## src/rtl/pill_pkg.sv

```systemverilog
// pill_pkg: shared types and constants for the pill-bottling line.
//   state_t : sequencer state codes (values match the display codes)
//   beep_t  : beeper pattern codes
//   widths  : pill counter, bottle counter and watchdog timer widths
package pill_pkg;

    localparam int PILL_W   = 10;
    localparam int BOTTLE_W = 7;
    localparam int TIMER_W  = 4;

    // Highest pill count the display can show; the pill counter stops here.
    localparam logic [PILL_W-1:0] PILL_MAX = 10'd999;

    typedef enum logic [2:0] {
        ST_SETTING   = 3'd0,
        ST_RUNNING   = 3'd1,
        ST_SWITCHING = 3'd2,
        ST_DONE      = 3'd3,
        ST_ERROR     = 3'd4,
        ST_FATAL     = 3'd5
    } state_t;

    typedef enum logic [1:0] {
        BEEP_OFF  = 2'd0,
        BEEP_SLOW = 2'd1,
        BEEP_FAST = 2'd2,
        BEEP_CONT = 2'd3
    } beep_t;

    function automatic beep_t beep_for(input state_t s);
        case (s)
            ST_DONE:  return BEEP_SLOW;
            ST_ERROR: return BEEP_FAST;
            ST_FATAL: return BEEP_CONT;
            default:  return BEEP_OFF;
        endcase
    endfunction

endpackage

```

## src/rtl/sec_timer.sv

```systemverilog
// sec_timer: loadable down-counter used as a seconds watchdog.
//   clk, rst  : clock, asynchronous active-high reset (count clears to 0)
//   load      : load load_val this cycle (wins over tick)
//   load_val  : value to load
//   tick      : decrement by one; holds at 0
//   count     : current value
//   zero      : count == 0
module sec_timer
    import pill_pkg::*;
(
    input  logic               clk,
    input  logic               rst,
    input  logic               load,
    input  logic [TIMER_W-1:0] load_val,
    input  logic               tick,
    output logic [TIMER_W-1:0] count,
    output logic               zero
);

    always_ff @(posedge clk or posedge rst) begin
        if (rst) begin
            count <= '0;
        end else if (load) begin
            count <= load_val;
        end else if (tick && (count != '0)) begin
            count <= count - 1'b1;
        end
    end

    assign zero = (count == '0);

endmodule

```

## src/rtl/pill_line_sequencer.sv

```systemverilog
// pill_line_sequencer: central sequencer of the pill-bottling line.
// Owns the batch state machine, the pill/bottle counters and two watchdog
// timers (bottle switch time, hopper starvation).
//   clk_1khz, rst        : system clock, asynchronous active-high reset
//   tick_1hz             : one-cycle strobe per second (timer timebase)
//   pill_pulse           : one-cycle strobe per dropped pill
//   start, clr           : operator strobes
//   estop                : emergency stop level
//   conveyor_fault       : conveyor stall level
//   hopper_refill        : operator refilled the hopper (strobe)
//   target_pills/bottles : batch targets, sampled on an accepted start
//   state                : current state code
//   now_pills/bottles    : pills in current bottle / bottles completed
//   hopper_en            : hopper feed enable
//   conveyor_en          : conveyor drive enable
//   beep_mode            : beeper pattern
// All outputs are registered; enables and beep are derived from the next
// state so they change on the same edge as the state.
module pill_line_sequencer
    import pill_pkg::*;
#(
    parameter int SWITCH_TIME = 3,
    parameter int HOP_TIMEOUT = 5
) (
    input  logic                clk_1khz,
    input  logic                rst,
    input  logic                tick_1hz,
    input  logic                pill_pulse,
    input  logic                start,
    input  logic                clr,
    input  logic                estop,
    input  logic                conveyor_fault,
    input  logic                hopper_refill,
    input  logic [PILL_W-1:0]   target_pills,
    input  logic [BOTTLE_W-1:0] target_bottles,
    output logic [2:0]          state,
    output logic [PILL_W-1:0]   now_pills,
    output logic [BOTTLE_W-1:0] now_bottles,
    output logic                hopper_en,
    output logic                conveyor_en,
    output logic [1:0]          beep_mode
);

    localparam logic [TIMER_W-1:0] SW_LOAD  = TIMER_W'(SWITCH_TIME);
    localparam logic [TIMER_W-1:0] HOP_LOAD = TIMER_W'(HOP_TIMEOUT);

    state_t                state_q, state_d;
    logic [PILL_W-1:0]     pills_d, tp_q, tp_d, pills_inc;
    logic [BOTTLE_W-1:0]   bottles_d, tb_q, tb_d;
    logic                  hop_load, hop_tick, sw_load, sw_tick;
    logic [TIMER_W-1:0]    hop_count, sw_count;
    logic                  hop_zero, sw_zero;
    logic                  targets_ok;

    sec_timer u_sw_timer (
        .clk      (clk_1khz),
        .rst      (rst),
        .load     (sw_load),
        .load_val (SW_LOAD),
        .tick     (sw_tick),
        .count    (sw_count),
        .zero     (sw_zero)
    );

    sec_timer u_hop_timer (
        .clk      (clk_1khz),
        .rst      (rst),
        .load     (hop_load),
        .load_val (HOP_LOAD),
        .tick     (hop_tick),
        .count    (hop_count),
        .zero     (hop_zero)
    );

    assign targets_ok = (target_pills != '0) && (target_bottles != '0);
    assign pills_inc  = (now_pills >= PILL_MAX) ? PILL_MAX : now_pills + 1'b1;

    always_comb begin
        state_d   = state_q;
        pills_d   = now_pills;
        bottles_d = now_bottles;
        tp_d      = tp_q;
        tb_d      = tb_q;
        hop_load  = 1'b0;
        hop_tick  = 1'b0;
        sw_load   = 1'b0;
        sw_tick   = 1'b0;
        case (state_q)
            ST_SETTING: begin
                if (start && !estop && targets_ok) begin
                    tp_d      = target_pills;
                    tb_d      = target_bottles;
                    pills_d   = '0;
                    bottles_d = '0;
                    hop_load  = 1'b1;
                    state_d   = ST_RUNNING;
                end
            end
            ST_RUNNING: begin
                if (estop) begin
                    state_d = ST_FATAL;
                end else if (pill_pulse) begin
                    // A pill on the expiry tick still counts and restarts the watchdog.
                    pills_d  = pills_inc;
                    hop_load = 1'b1;
                    if (pills_inc == tp_q) begin
                        bottles_d = now_bottles + 1'b1;
                        sw_load   = 1'b1;
                        state_d   = ST_SWITCHING;
                    end
                end else if (tick_1hz) begin
                    hop_tick = 1'b1;
                    if (hop_count == 4'd1 || hop_zero) state_d = ST_ERROR;
                end
            end
            ST_SWITCHING: begin
                if (estop || conveyor_fault) begin
                    state_d = ST_FATAL;
                end else begin
                    sw_tick = tick_1hz;
                    // Leave on the tick that takes the timer to zero.
                    if ((tick_1hz && sw_count == 4'd1) || sw_zero) begin
                        if (now_bottles == tb_q) begin
                            state_d = ST_DONE;
                        end else begin
                            pills_d  = '0;
                            hop_load = 1'b1;
                            state_d  = ST_RUNNING;
                        end
                    end
                end
            end
            ST_DONE: begin
                if (estop) begin
                    state_d = ST_FATAL;
                end else if (clr) begin
                    pills_d   = '0;
                    bottles_d = '0;
                    state_d   = ST_SETTING;
                end else if (start && targets_ok) begin
                    tp_d      = target_pills;
                    tb_d      = target_bottles;
                    pills_d   = '0;
                    bottles_d = '0;
                    hop_load  = 1'b1;
                    state_d   = ST_RUNNING;
                end
            end
            ST_ERROR: begin
                if (estop) begin
                    state_d = ST_FATAL;
                end else if (clr) begin
                    pills_d   = '0;
                    bottles_d = '0;
                    state_d   = ST_SETTING;
                end else if (hopper_refill) begin
                    hop_load = 1'b1;
                    state_d  = ST_RUNNING;
                end
            end
            ST_FATAL: begin
                if (!estop && clr) begin
                    pills_d   = '0;
                    bottles_d = '0;
                    state_d   = ST_SETTING;
                end
            end
            default: state_d = ST_SETTING;
        endcase
    end

    always_ff @(posedge clk_1khz or posedge rst) begin
        if (rst) begin
            state_q     <= ST_SETTING;
            now_pills   <= '0;
            now_bottles <= '0;
            tp_q        <= '0;
            tb_q        <= '0;
            hopper_en   <= 1'b0;
            conveyor_en <= 1'b0;
            beep_mode   <= BEEP_OFF;
        end else begin
            state_q     <= state_d;
            now_pills   <= pills_d;
            now_bottles <= bottles_d;
            tp_q        <= tp_d;
            tb_q        <= tb_d;
            hopper_en   <= (state_d == ST_RUNNING);
            conveyor_en <= (state_d == ST_SWITCHING);
            beep_mode   <= beep_for(state_d);
        end
    end

    assign state = state_q;

endmodule
```

## config.mk

```make
export PLATFORM = asap7
export DESIGN_NAME = pill_line_sequencer
export DESIGN_NICKNAME = d
export VERILOG_FILES = /design/src/rtl/pill_pkg.sv /design/src/rtl/sec_timer.sv /design/src/rtl/pill_line_sequencer.sv
export SDC_FILE = /design/constraint.sdc
export NUM_CORES = 1
export LEC_CHECK = 0
export ABC_CLOCK_PERIOD_IN_PS = 390
export BUFFER_PORTS_ARGS = -buffer_cell BUFx3_ASAP7_75t_R
export CAP_MARGIN = 25
export CELL_PAD_IN_SITES_DETAIL_PLACEMENT = 0
export CELL_PAD_IN_SITES_GLOBAL_PLACEMENT = 1
export CORE_ASPECT_RATIO = 1.25
export CORE_MARGIN = 1.5
export CORE_UTILIZATION = 43
export CORNER = TC
export DETAILED_ROUTE_END_ITERATION = 12
export GPL_TIMING_DRIVEN = 0
export PLACE_DENSITY = 0.87
export SLEW_MARGIN = 10
export SYNTH_ARGS = -nofsm -noshare
export SYNTH_HDL_FRONTEND = slang
export SYNTH_SLANG_ARGS = --single-unit
```

## constraint.sdc

```tcl
# times in ps, capacitances in fF
create_clock -name clk_1khz -period 390 [get_ports clk_1khz]
set_input_delay 78 -clock clk_1khz [delete_from_list [all_inputs] [get_ports clk_1khz]]
set_output_delay 78 -clock clk_1khz [all_outputs]
set_load 10 [all_outputs]
```

==> results.yml, run 1 <==
status:
  status: "complete, but fails checks"
  violations: "negative setup slack"
sta:
  finalCritPeriodShare: 1.049
  report.final.slew_viol_count: 0
  period_minus_slack_ps: 409.0
  finalSetupViolCount: 13
  hold_viol: 0
  hold_ws_ps: 33.30
  relSlewSlack: 0.6672
  layout_setup_ws_ps: -19.02
  fmax_ghz: 2.445
  skew_ps: 5.534
  rsz0062_at_grt: "yes"
  worst_pin_slew_ps: 106.5
yosys:
  synth.avg_cell_area_sq_um: 0.1326
  yosys-top-cells-count: "48 x DFFASRHQNx1, 36 x INVx1, 35 x OA21x2"
  synth_area_leaders: "DFFASRHQNx1 34%, OA21x2 6.7%, NAND2x1 5.4%, XNOR2x2 4.8%, AO21x1 4.8%"
  syn-cell-area_sq_um: 53.19
  syn_inst: 401
  async_flop_share: 1.000
  synth-seq-area-share: 0.3421
  synth.distinct_cells: 33
  synth_simple_gate_area_share: 0.2859
  synth_comb_area_leader: "simple AND/OR/NAND/NOR gates"
  synth_compound_area_frac: 0.2418
  synth_xor_area_frac: 0.05729
  yosysTopAreaCellShare: 0.3421
  synth_top_flop_cell: "DFFASRHQNx1"
  synth-adder-area-share: 0
  yosys.area.top_type: "DFFASRHQNx1"
  yosysWarnings: 1
  yosysMostFrequentCell: "DFFASRHQNx1"
  ys_ff_latch: 48
hold_path:
  hold_class: "primary input to async pin"
flow_run:
  maxCapViolations: 0
die:
  initial_core_util: 0.4430
  design.die.area_sq_um: 199.8
  num_io_pins: 50
  core.rowCount: 45
  die_x_um: 12.95
  core_region_area_sq_um: 120.1
  die_h_um: 15.43
critical_path:
  worstSetupPathType: "flop to flop"
  r2r_setup_slack_ps: -19
  crit_arrival_ps: 463
  cp-end-kind: "flop"
  crit_required_ps: 444
  crit_fanout: 6
  critPathLaunchType: "flop"
pwr:
  p_leak_nw: 55.93
  ir_worst_vdd_mv: 3.875
  p_per_area_nw_per_um2: 11160
routing:
  ant_nets: 0
  drtPass1Iterations: 3
  drc: 0
  avgRoutedWirePerCell_um: 1.974
  routed_wl_um: 1224
  vias: 4245
  drt_first_iter_violations: 104
  viasPerCell: 6.847
clock_tree:
  cts_hold_buf: 0
  clock_latency_ps: 60
  clock_sinks: 48
  cts_buffers: 5
  h-tree-depth: 2
  clockRootBuffer: "BUFx4"
  clk_pin_slew_worst_paths_ps: 28
  cts_tree: "done"
  clockBufferDepth: 2
final_layout:
  nNetsFinal: 556
  fin_util: 0.5522
  drive_gt1_frac: 0.4019
  fillers: 650
  instances_no_fill: 620
  area_growth_syn_to_layout_pct: 24.64
  diodes: 0
global_route:
  gr-total-overflow: 0
  grt_pass1_vias: 4002
  grt_max_degree: 28
  track_usage: 0.07368
  grt_pass1_wl_um: 1939
placement:
  place.gp.congestion: 0.5452
  port_buffers: 48
  place_inst: 587
  dp_slack_ps: -60.80
  dp_hpwl_um: 941.4
area by class of cell:
type	instances	area, sq um	share of cell area
clock inverter	1	0.08748	0.001320
inverter	36	1.604	0.02419
buffer	22	1.997	0.03013
clock buffer	6	0.7144	0.01078
multi-input combinational	289	31.51	0.4753
timing repair buffer	80	7.465	0.1126
sequential	48	18.20	0.2745
tie	48	2.100	0.03167
tap	90	2.624	0.03959
metal layers:
| layer | global-route usage | part of all wire | wire, um | vias to the layer above |
|---|---|---|---|---|
| M1 | - | - | - | 1629 |
| M2 | 0.1519 | 0.34 | 415 | 2342 |
| M3 | 0.1618 | 0.54 | 663 | 232 |
| M4 | 0.01825 | 0.083 | 101 | 42 |
| M5 | 0.02238 | 0.037 | 45 | 0 |
| M6 | 0 | 0 | 0 | 0 |
| M7 | 0 | 0 | 0 | - |
layout by cell type, fill, tap and decap left out, types with 9 or more instances in the layout:
cell type / count
BUFx6f: 9
AND4x1: 10
OA21x2: 35
OR4x1: 14
INVx1: 34
TIEHIx1: 48
AND2x2: 18
OR3x1: 14
XNOR2x2: 16
AO221x1: 9
AND3x1: 15
BUFx3: 77
NAND2x1: 33
BUFx2: 15
AO21x1: 28
DFFASRHQNx1: 48
NOR2x1: 23
final timing paths:
check | from | endpoint | cells past startpoint
min in group clk_1khz | target_pills[2] | tp_q[2] | 2
setup reg to reg | now_pills[1] | now_bottles[4] | 11
hold / removal | rst | tb_q[6] | 2
hold reg to reg | u_hop_timer.count[3] | u_hop_timer.count[3] | 1
setup / recovery | now_pills[1] | now_bottles[4] | 11
max in group asynchronous | rst | now_pills[6] | 3
timing repair:
item,in CTS,in global routing
setup buffers,19,12
gates cloned,0,0
endpoints found under the setup margin,16,17
pin swaps,11,11
resized for setup,8,7
endpoints found under the hold margin,0,0
kinds of logic after synthesis:
logic type | Yosys count
AND/OR/NAND/NOR | 160
other | 1
XOR/XNOR | 19
flip-flops | 48
buffers and inverters | 63
AO/OA/AOI/OAI | 110
flip-flops by register name (all words and copies together), names as in the netlist:
register,flops
conveyor_en,1
tp_q,10
u_sw_timer.count,4
state,2
hopper_en,1
u_hop_timer.count,4
beep_mode,2
tb_q,7
now_bottles,7
now_pills,10
power by group:
group	switching (mW)	internal [mW]	leakage, nW
combinational	0.225	0.214	46.8
sequential	0.0416	0.176	8.11
clock	0.0475	0.0354	1.01
per-stage QoR:
stage	TNS, ps	instance area (sq um)	power (mW)
floorplan	-97.86	55.39	0.5676
global placement	-377.1	62.21	0.6273
detailed placement	-418.5	62.55	0.6332
CTS	-272.5	65.38	0.7188
global route	-229.5	66.30	0.7644
finish	-136.4	66.30	0.7397
worst max-delay path: stages (launching register included):
cell and delay, ps:
DFFASRHQNx1 63, BUFx6f 24, OR3x1 36, BUFx6f 23, OR4x1 37, AO21x2 26, OR5x1 45, OR5x1 57
BUFx3 26, BUFx6f 19, AND2x4 20, OR3x1 27
Note: power is estimated with default switching activity, not from simulation.
==> inputs of run 2 (changes only) <==
--- a/config.mk
+++ b/config.mk
@@ -5,6 +5,7 @@
 export SDC_FILE = /design/constraint.sdc
 export NUM_CORES = 1
 export LEC_CHECK = 0
+export ABC_AREA = 1
 export ABC_CLOCK_PERIOD_IN_PS = 390
 export BUFFER_PORTS_ARGS = -buffer_cell BUFx3_ASAP7_75t_R
 export CAP_MARGIN = 25
==> run 2 against run 1 <==
Effect of this change:
- the run now ends clean
- synthesized cell count rose by 12%
- via count fell by 6.5%
- first-iteration DRC count decreased by 59%
- combinational power up 25%
- clock power fell by 3.4%
- sequential power is 6% higher
- register-to-register slack improved by 30 ps
- routed wire length down 9.7%
- critical endpoint is now now_bottles[6]
- largest cell class unchanged
==> results.yml, run 2 <==
yosys:
  syn_inst: 449
  yosysWarnings: 1
  yosysTopAreaCellShare: 0.3174
  yosys-top-cells-count: "61 x NOR2x1, 59 x INVx1, 57 x NAND2x1"
  synth.avg_cell_area_sq_um: 0.1277
  yosys.area.top_type: "DFFASRHQNx1"
  synth_top_flop_cell: "DFFASRHQNx1"
  synth-seq-area-share: 0.3174
  synth.distinct_cells: 34
  synth_xor_area_frac: 0.06282
  synth_simple_gate_area_share: 0.3792
  ys_ff_latch: 48
  synth-adder-area-share: 0
  yosysMostFrequentCell: "NOR2x1"
  syn-cell-area_sq_um: 57.33
  synth_area_leaders: "DFFASRHQNx1 32%, NOR2x1 9.3%, NAND2x1 8.7%, OAI21x1 7.3%, NAND3x1 4.8%"
  async_flop_share: 1.000
  synth_comb_area_leader: "simple AND/OR/NAND/NOR gates"
  synth_compound_area_frac: 0.1554
die:
  core.rowCount: 47
  core_region_area_sq_um: 130.9
  num_io_pins: 50
  initial_core_util: 0.4380
  die_h_um: 15.91
  design.die.area_sq_um: 212.0
  die_x_um: 13.33
placement:
  place.gp.congestion: 0.5639
  dp_hpwl_um: 906.8
  dp_slack_ps: -12.11
  place_inst: 640
  port_buffers: 49
sta:
  layout_setup_ws_ps: 11.27
  worst_pin_slew_ps: 108.7
  rsz0062_at_grt: "no"
  report.final.slew_viol_count: 0
  hold_viol: 0
  relSlewSlack: 0.6603
  skew_ps: 4.072
  period_minus_slack_ps: 378.7
  finalSetupViolCount: 0
  finalCritPeriodShare: 0.9711
  fmax_ghz: 2.640
clock_tree:
  clk_pin_slew_worst_paths_ps: 30
  clockBufferDepth: 2
  cts_hold_buf: 0
  clockRootBuffer: "BUFx4"
  clock_sinks: 48
  cts_tree: "done"
  cts_buffers: 5
  h-tree-depth: 2
  clock_latency_ps: 60
final_layout:
  reg_top3: "now_pills: 10 flops, tp_q: 10 flops"
  fin_util: 0.5256
  area_growth_syn_to_layout_pct: 19.99
  instances_no_fill: 660
  final_common_cell: "NOR2x1"
  nNetsFinal: 591
  fillers: 717
  diodes: 0
  final_cell_mix: "61 x NOR2x1, 60 x BUFx3, 56 x INVx1, 56 x NAND2x1"
  drive_gt1_frac: 0.2668
critical_path:
  crit_fanout: 10
  max_stage_delay_ps: 64
  crit_arrival_ps: 421
  path_cells: "BUFx6f -> NOR2x2 -> NAND3x1 -> OAI21x1 -> BUFx6f -> OAI21x1 -> NAND2x1 -> NOR2x2 -> NAND2x1 -> NOR2x1 -> AOI21x1 -> BUFx6f -> OAI21x1 -> NAND2x1"
  cp-end-kind: "flop"
  crit_required_ps: 432
  worstSetupPathType: "flop to flop"
  rr_worst_depth: 14
  slowest_stage: "DFFASRHQNx1"
  cp_num_cells: 14
  critPathLaunchType: "flop"
  crit_buf_inv: 3
  crit_family: "simple AND/OR/NAND/NOR gates"
flow_run:
  maxCapViolations: 0
pwr:
  combPwrFrac: 0.638
  intPower_mw: 0.4160
  p_switching_mw: 0.4413
  ir_worst_vdd_mv: 4.056
  power_frac_seq: 0.269
  p_per_area_nw_per_um2: 12460
  total_power_mw: 0.8574
  swShare: 0.5147
  p_leak_nw: 53.30
  p_clk_frac: 0.093
status:
  status: "finished, final reports clean"
global_route:
  grt_pass1_wl_um: 1850
  grt_max_degree: 29
  gr-total-overflow: 0
  grt_pass1_vias: 3878
  track_usage: 0.06646
routing:
  drt_first_iter_violations: 43
  routed_wl_um: 1105
  ant_nets: 0
  drtPass1Iterations: 2
  avgRoutedWirePerCell_um: 1.674
  drc: 0
  viasPerCell: 6.014
  vias: 3969
hold_path:
  hold_class: "primary input to async pin"
-- run 2: cell types whose count changed in the layout (fill, tap and decap cells not counted), moves of 12 or more --
cell     previous run  this run
NOR2x1             23        61
OR4x1              14         2
OA21x2             35         3
NAND2x1            33        56
OAI21x1             4        36
NAND3x1             1        17
INVx1              34        56
BUFx3              77        60
-- run 2: final timing paths --
| check | from | endpoint | slack, ps |
|---|---|---|---|
| hold reg to reg | u_sw_timer.count[3] | u_sw_timer.count[3] | 57 |
| setup / recovery | now_pills[0] | now_bottles[6] | 11 |
| max in group asynchronous | rst | tb_q[6] | 281 |
| setup reg to reg | now_pills[0] | now_bottles[6] | 11 |
| hold / removal | rst | u_hop_timer.count[0] | 33 |
| min in group clk_1khz | target_bottles[3] | tb_q[3] | 34 |
-- run 2: metrics by stage --
stage | TNS [ps] | hold slack, ps | area [sq um]
6_report | 0 | 32.81 | 68.79
5_1_grt | 0 | 30.63 | 68.79
4_1_cts | 0 | 32.97 | 67.94
3_5_place_dp | -79.51 | 57.58 | 66.76
3_3_place_gp | -47.25 | 56.01 | 66.43
2_1_floorplan | 0 | 53.25 | 59.40
-- run 2: worst reg2reg max path: stages, from the launching register on --
cell and delay [ps]:
DFFASRHQNx1 64, BUFx6f 26, NOR2x2 27, NAND3x1 17
OAI21x1 34, BUFx6f 34, OAI21x1 14, NAND2x1 23
NOR2x2 18, NAND2x1 18, NOR2x1 17, AOI21x1 16
BUFx6f 25, OAI21x1 15, NAND2x1 15
-- run 2: power by group through the flow --
stage | sequential (mW) | clock [mW] | combinational [mW]
after global routing | 0.235 | 0.0860 | 0.572
final | 0.230 | 0.0801 | 0.547
after CTS | 0.231 | 0.0816 | 0.545
after detailed placement | 0.235 | 0 | 0.533
after floorplan | 0.230 | 0 | 0.462
after global placement | 0.235 | 0 | 0.527
-- run 2: logic make-up (layout without fill, tap and decap cells) --
group,after synthesis,in the layout
AOI/OAI and AO/OA,83,83
buffers and inverters,85,155
and+or+nand+nor,210,210
other,1,48
DFF,48,48
xor gates and xnor gates,22,22
-- run 2: layout make-up --
class                           count  area [sq um]  area share
Buffer                             15         1.589     0.02310
Timing Repair Buffer               62         5.774     0.08393
Sequential cell                    48         18.20      0.2645
Multi-Input combinational cell    315         34.31      0.4987
Clock buffer                        5        0.5103    0.007418
Inverter                           70         3.295     0.04790
Clock inverter                      3        0.2770    0.004027
Tie cell                           48         2.100     0.03052
Tap cell                           94         2.741     0.03985
-- run 2: per-layer routing --
metal | vias up | routed length (um) | part of all wire | global-route usage
M1 | 1592 | - | - | -
M2 | 2173 | 420 | 0.38 | 0.1427
M3 | 177 | 583 | 0.53 | 0.1470
M4 | 27 | 74 | 0.067 | 0.01692
M5 | 0 | 27 | 0.024 | 0.01296
M6 | 0 | 0 | 0 | 0
M7 | - | 0 | 0 | 0
-- run 2: timing repair --
action | CTS | global route
endpoints found under the hold margin | 0 | 0
setup endpoints to repair | 7 | 7
gates resized for setup | 1 | 1
setup buffers | 3 | 9
pin swaps | 2 | 4
==> inputs of run 3 (changes only) <==
--- a/config.mk
+++ b/config.mk
@@ -9,11 +9,9 @@
 export ABC_CLOCK_PERIOD_IN_PS = 390
 export BUFFER_PORTS_ARGS = -buffer_cell BUFx3_ASAP7_75t_R
 export CAP_MARGIN = 25
-export CELL_PAD_IN_SITES_DETAIL_PLACEMENT = 0
-export CELL_PAD_IN_SITES_GLOBAL_PLACEMENT = 1
 export CORE_ASPECT_RATIO = 1.25
 export CORE_MARGIN = 1.5
-export CORE_UTILIZATION = 43
+export CORE_UTILIZATION = 54
 export CORNER = TC
 export DETAILED_ROUTE_END_ITERATION = 12
 export GPL_TIMING_DRIVEN = 0
==> run 3 against run 2 <==
Effect of this change:
- sequential share of layout area about the same
- non-clock buffer count increased by 1
- design area about the same
- clock skew increased by 0.88 ps
- largest cell class unchanged
- clock power increased by 19%
- sequential cell count unchanged
==> results.yml, run 3 (same netlist as run 2, synthesis figures left out) <==
status:
  status: "finished, final reports clean"
sta:
  relSlewSlack: 0.6766
  finalSetupViolCount: 0
  finalCritPeriodShare: 0.9752
  layout_setup_ws_ps: 9.658
  hold_viol: 0
  report.final.slew_viol_count: 0
  setup_tns_ps: 0
  skew_ps: 4.955
  worst_pin_slew_ps: 103.5
  fmax_ghz: 2.629
  hold_ws_ps: 34.15
  period_minus_slack_ps: 380.3
  rsz0062_at_grt: "yes"
pwr:
  ir_worst_vdd_mv: 4.212
  p_per_area_nw_per_um2: 12690
  total_power_mw: 0.8731
  p_leak_nw: 53.89
final_layout:
  instances_no_fill: 651
  fillers: 561
  reg_top3: "now_pills: 10 flops, tp_q: 10 flops"
  final_common_cell: "BUFx3"
  area_growth_syn_to_layout_pct: 20.04
  diodes: 0
  final_cell_mix: "61 x BUFx3, 60 x NOR2x1, 57 x NAND2x1"
  design_area_sq_um: 68.82
  nNetsFinal: 592
  drive_gt1_frac: 0.2681
  fin_util: 0.6611
critical_path:
  slowest_stage: "DFFASRHQNx1"
  crit_arrival_ps: 423
  r2r_start: "now_pills[0]"
  cp-end-kind: "flop"
  path_cells: "BUFx6f -> NOR2x2 -> NAND2x2 -> NOR2x1 -> AOI21x1 -> BUFx6f -> BUFx12f -> NAND3x2 -> NAND2x2 -> NOR2x1 -> NAND2x1 -> NOR2x1 -> AOI21x1 -> BUFx6f -> OAI21x1 -> NAND2x1"
  r2r_setup_slack_ps: 10
  worstReg2RegEnd: "now_bottles[4]"
  crit_fanout: 10
  startpoint: "now_pills[0]"
  crit_buf_inv: 4
  max_stage_delay_ps: 63
  critPathLaunchType: "flop"
  worstSetupPathType: "flop to flop"
  cp_num_cells: 16
  crit_family: "simple AND/OR/NAND/NOR gates"
  crit_end: "now_bottles[4]"
  rr_worst_depth: 16
  crit_required_ps: 432
routing:
  drc: 0
  wl_m2_um: 372
  vias: 4082
  viasPerCell: 6.270
  routed_wl_um: 1101
  drt_first_iter_violations: 90
  avgRoutedWirePerCell_um: 1.691
  ant_nets: 0
  routed-wl-m3_um: 609
  drtPass1Iterations: 4
  route.m4.wl_um: 89
hold_path:
  hold_class: "primary input to async pin"
clock_tree:
  clock_sinks: 48
  clock_latency_ps: 60
  h-tree-depth: 2
  cts_tree: "done"
  clockRootBuffer: "BUFx4"
  clk_pin_slew_worst_paths_ps: 30
  cts_hold_buf: 0
  cts_buffers: 5
  clockBufferDepth: 2
global_route:
  grt_pass1_wl_um: 1810
  grt_pass1_vias: 3943
  track_usage: 0.07696
  grt_max_degree: 30
  gr-total-overflow: 0
placement:
  dp_slack_ps: -6.721
  port_buffers: 49
  place_area_sq_um: 66.47
  place.gp.congestion: 0.5461
  dp_hpwl_um: 900.2
  place_inst: 630
die:
  initial_core_util: 0.5507
  die_h_um: 14.52
  core.rowCount: 42
  num_io_pins: 50
  core_region_area_sq_um: 104.1
  design.die.area_sq_um: 177.4
  die_x_um: 12.22
flow_run:
  maxCapViolations: 0
==> run 3: per-layer routing <==
layer / part of all wire / GRT usage
M4: 0.081 / 0.01865
M2: 0.34 / 0.1540
M5: 0.027 / 0.01966
M6: 0 / 0
M7: 0 / 0
M3: 0.55 / 0.1769
==> run 3: layout make-up <==
| cell class | count | area, sq um | share of cell area |
|---|---|---|---|
| plain buffers | 15 | 1.589 | 0.02309 |
| clock buffers | 7 | 0.9185 | 0.01335 |
| clock inverters | 1 | 0.1021 | 0.001483 |
| inverters | 70 | 3.295 | 0.04788 |
| multi-input cells | 315 | 34.31 | 0.4985 |
| flip-flops and latches | 48 | 18.20 | 0.2644 |
| well taps | 84 | 2.449 | 0.03559 |
| tie cells | 48 | 2.100 | 0.03051 |
| repair buffers | 63 | 5.861 | 0.08517 |
==> run 3: what timing repair did <==
action / 4_1_cts / 5_1_grt
setup buffers: 3 / 10
resized for setup: 0 / 2
pin swaps: 2 / 6
endpoints found under the setup margin: 7 / 8
endpoints found under the hold margin: 0 / 0
==> run 3: power by group <==
part	internal [mW]	switching, mW
registers	0.181	0.0502
clock network	0.0464	0.0493
logic	0.208	0.338
total	0.435	0.438
==> run 3: how the worst min path moves through the flow <==
| stage | startpoint | to | slack [ps] | cells after the start |
|---|---|---|---|---|
| 6_report | rst | now_pills[8] | 34 | 2 |
| 5_1_grt | target_pills[0] | tp_q[0] | 32 | 2 |
| 4_1_cts | rst | now_pills[8] | 34 | 2 |
| 3_5_place_dp | u_sw_timer.count[3] | u_sw_timer.count[3] | 57 | 1 |
| 3_3_place_gp | u_sw_timer.count[3] | u_sw_timer.count[3] | 55 | 1 |
| 2_1_floorplan | u_sw_timer.count[3] | u_sw_timer.count[3] | 53 | 1 |
==> run 3: worst reg2reg max path, delay by kind of cell (launching register included) <==
kind	cells	stage delay [ps]
AO/OA/AOI/OAI	3	47
buffers and inverters	4	103
AND/OR/NAND/NOR	9	150
flip-flops	1	63
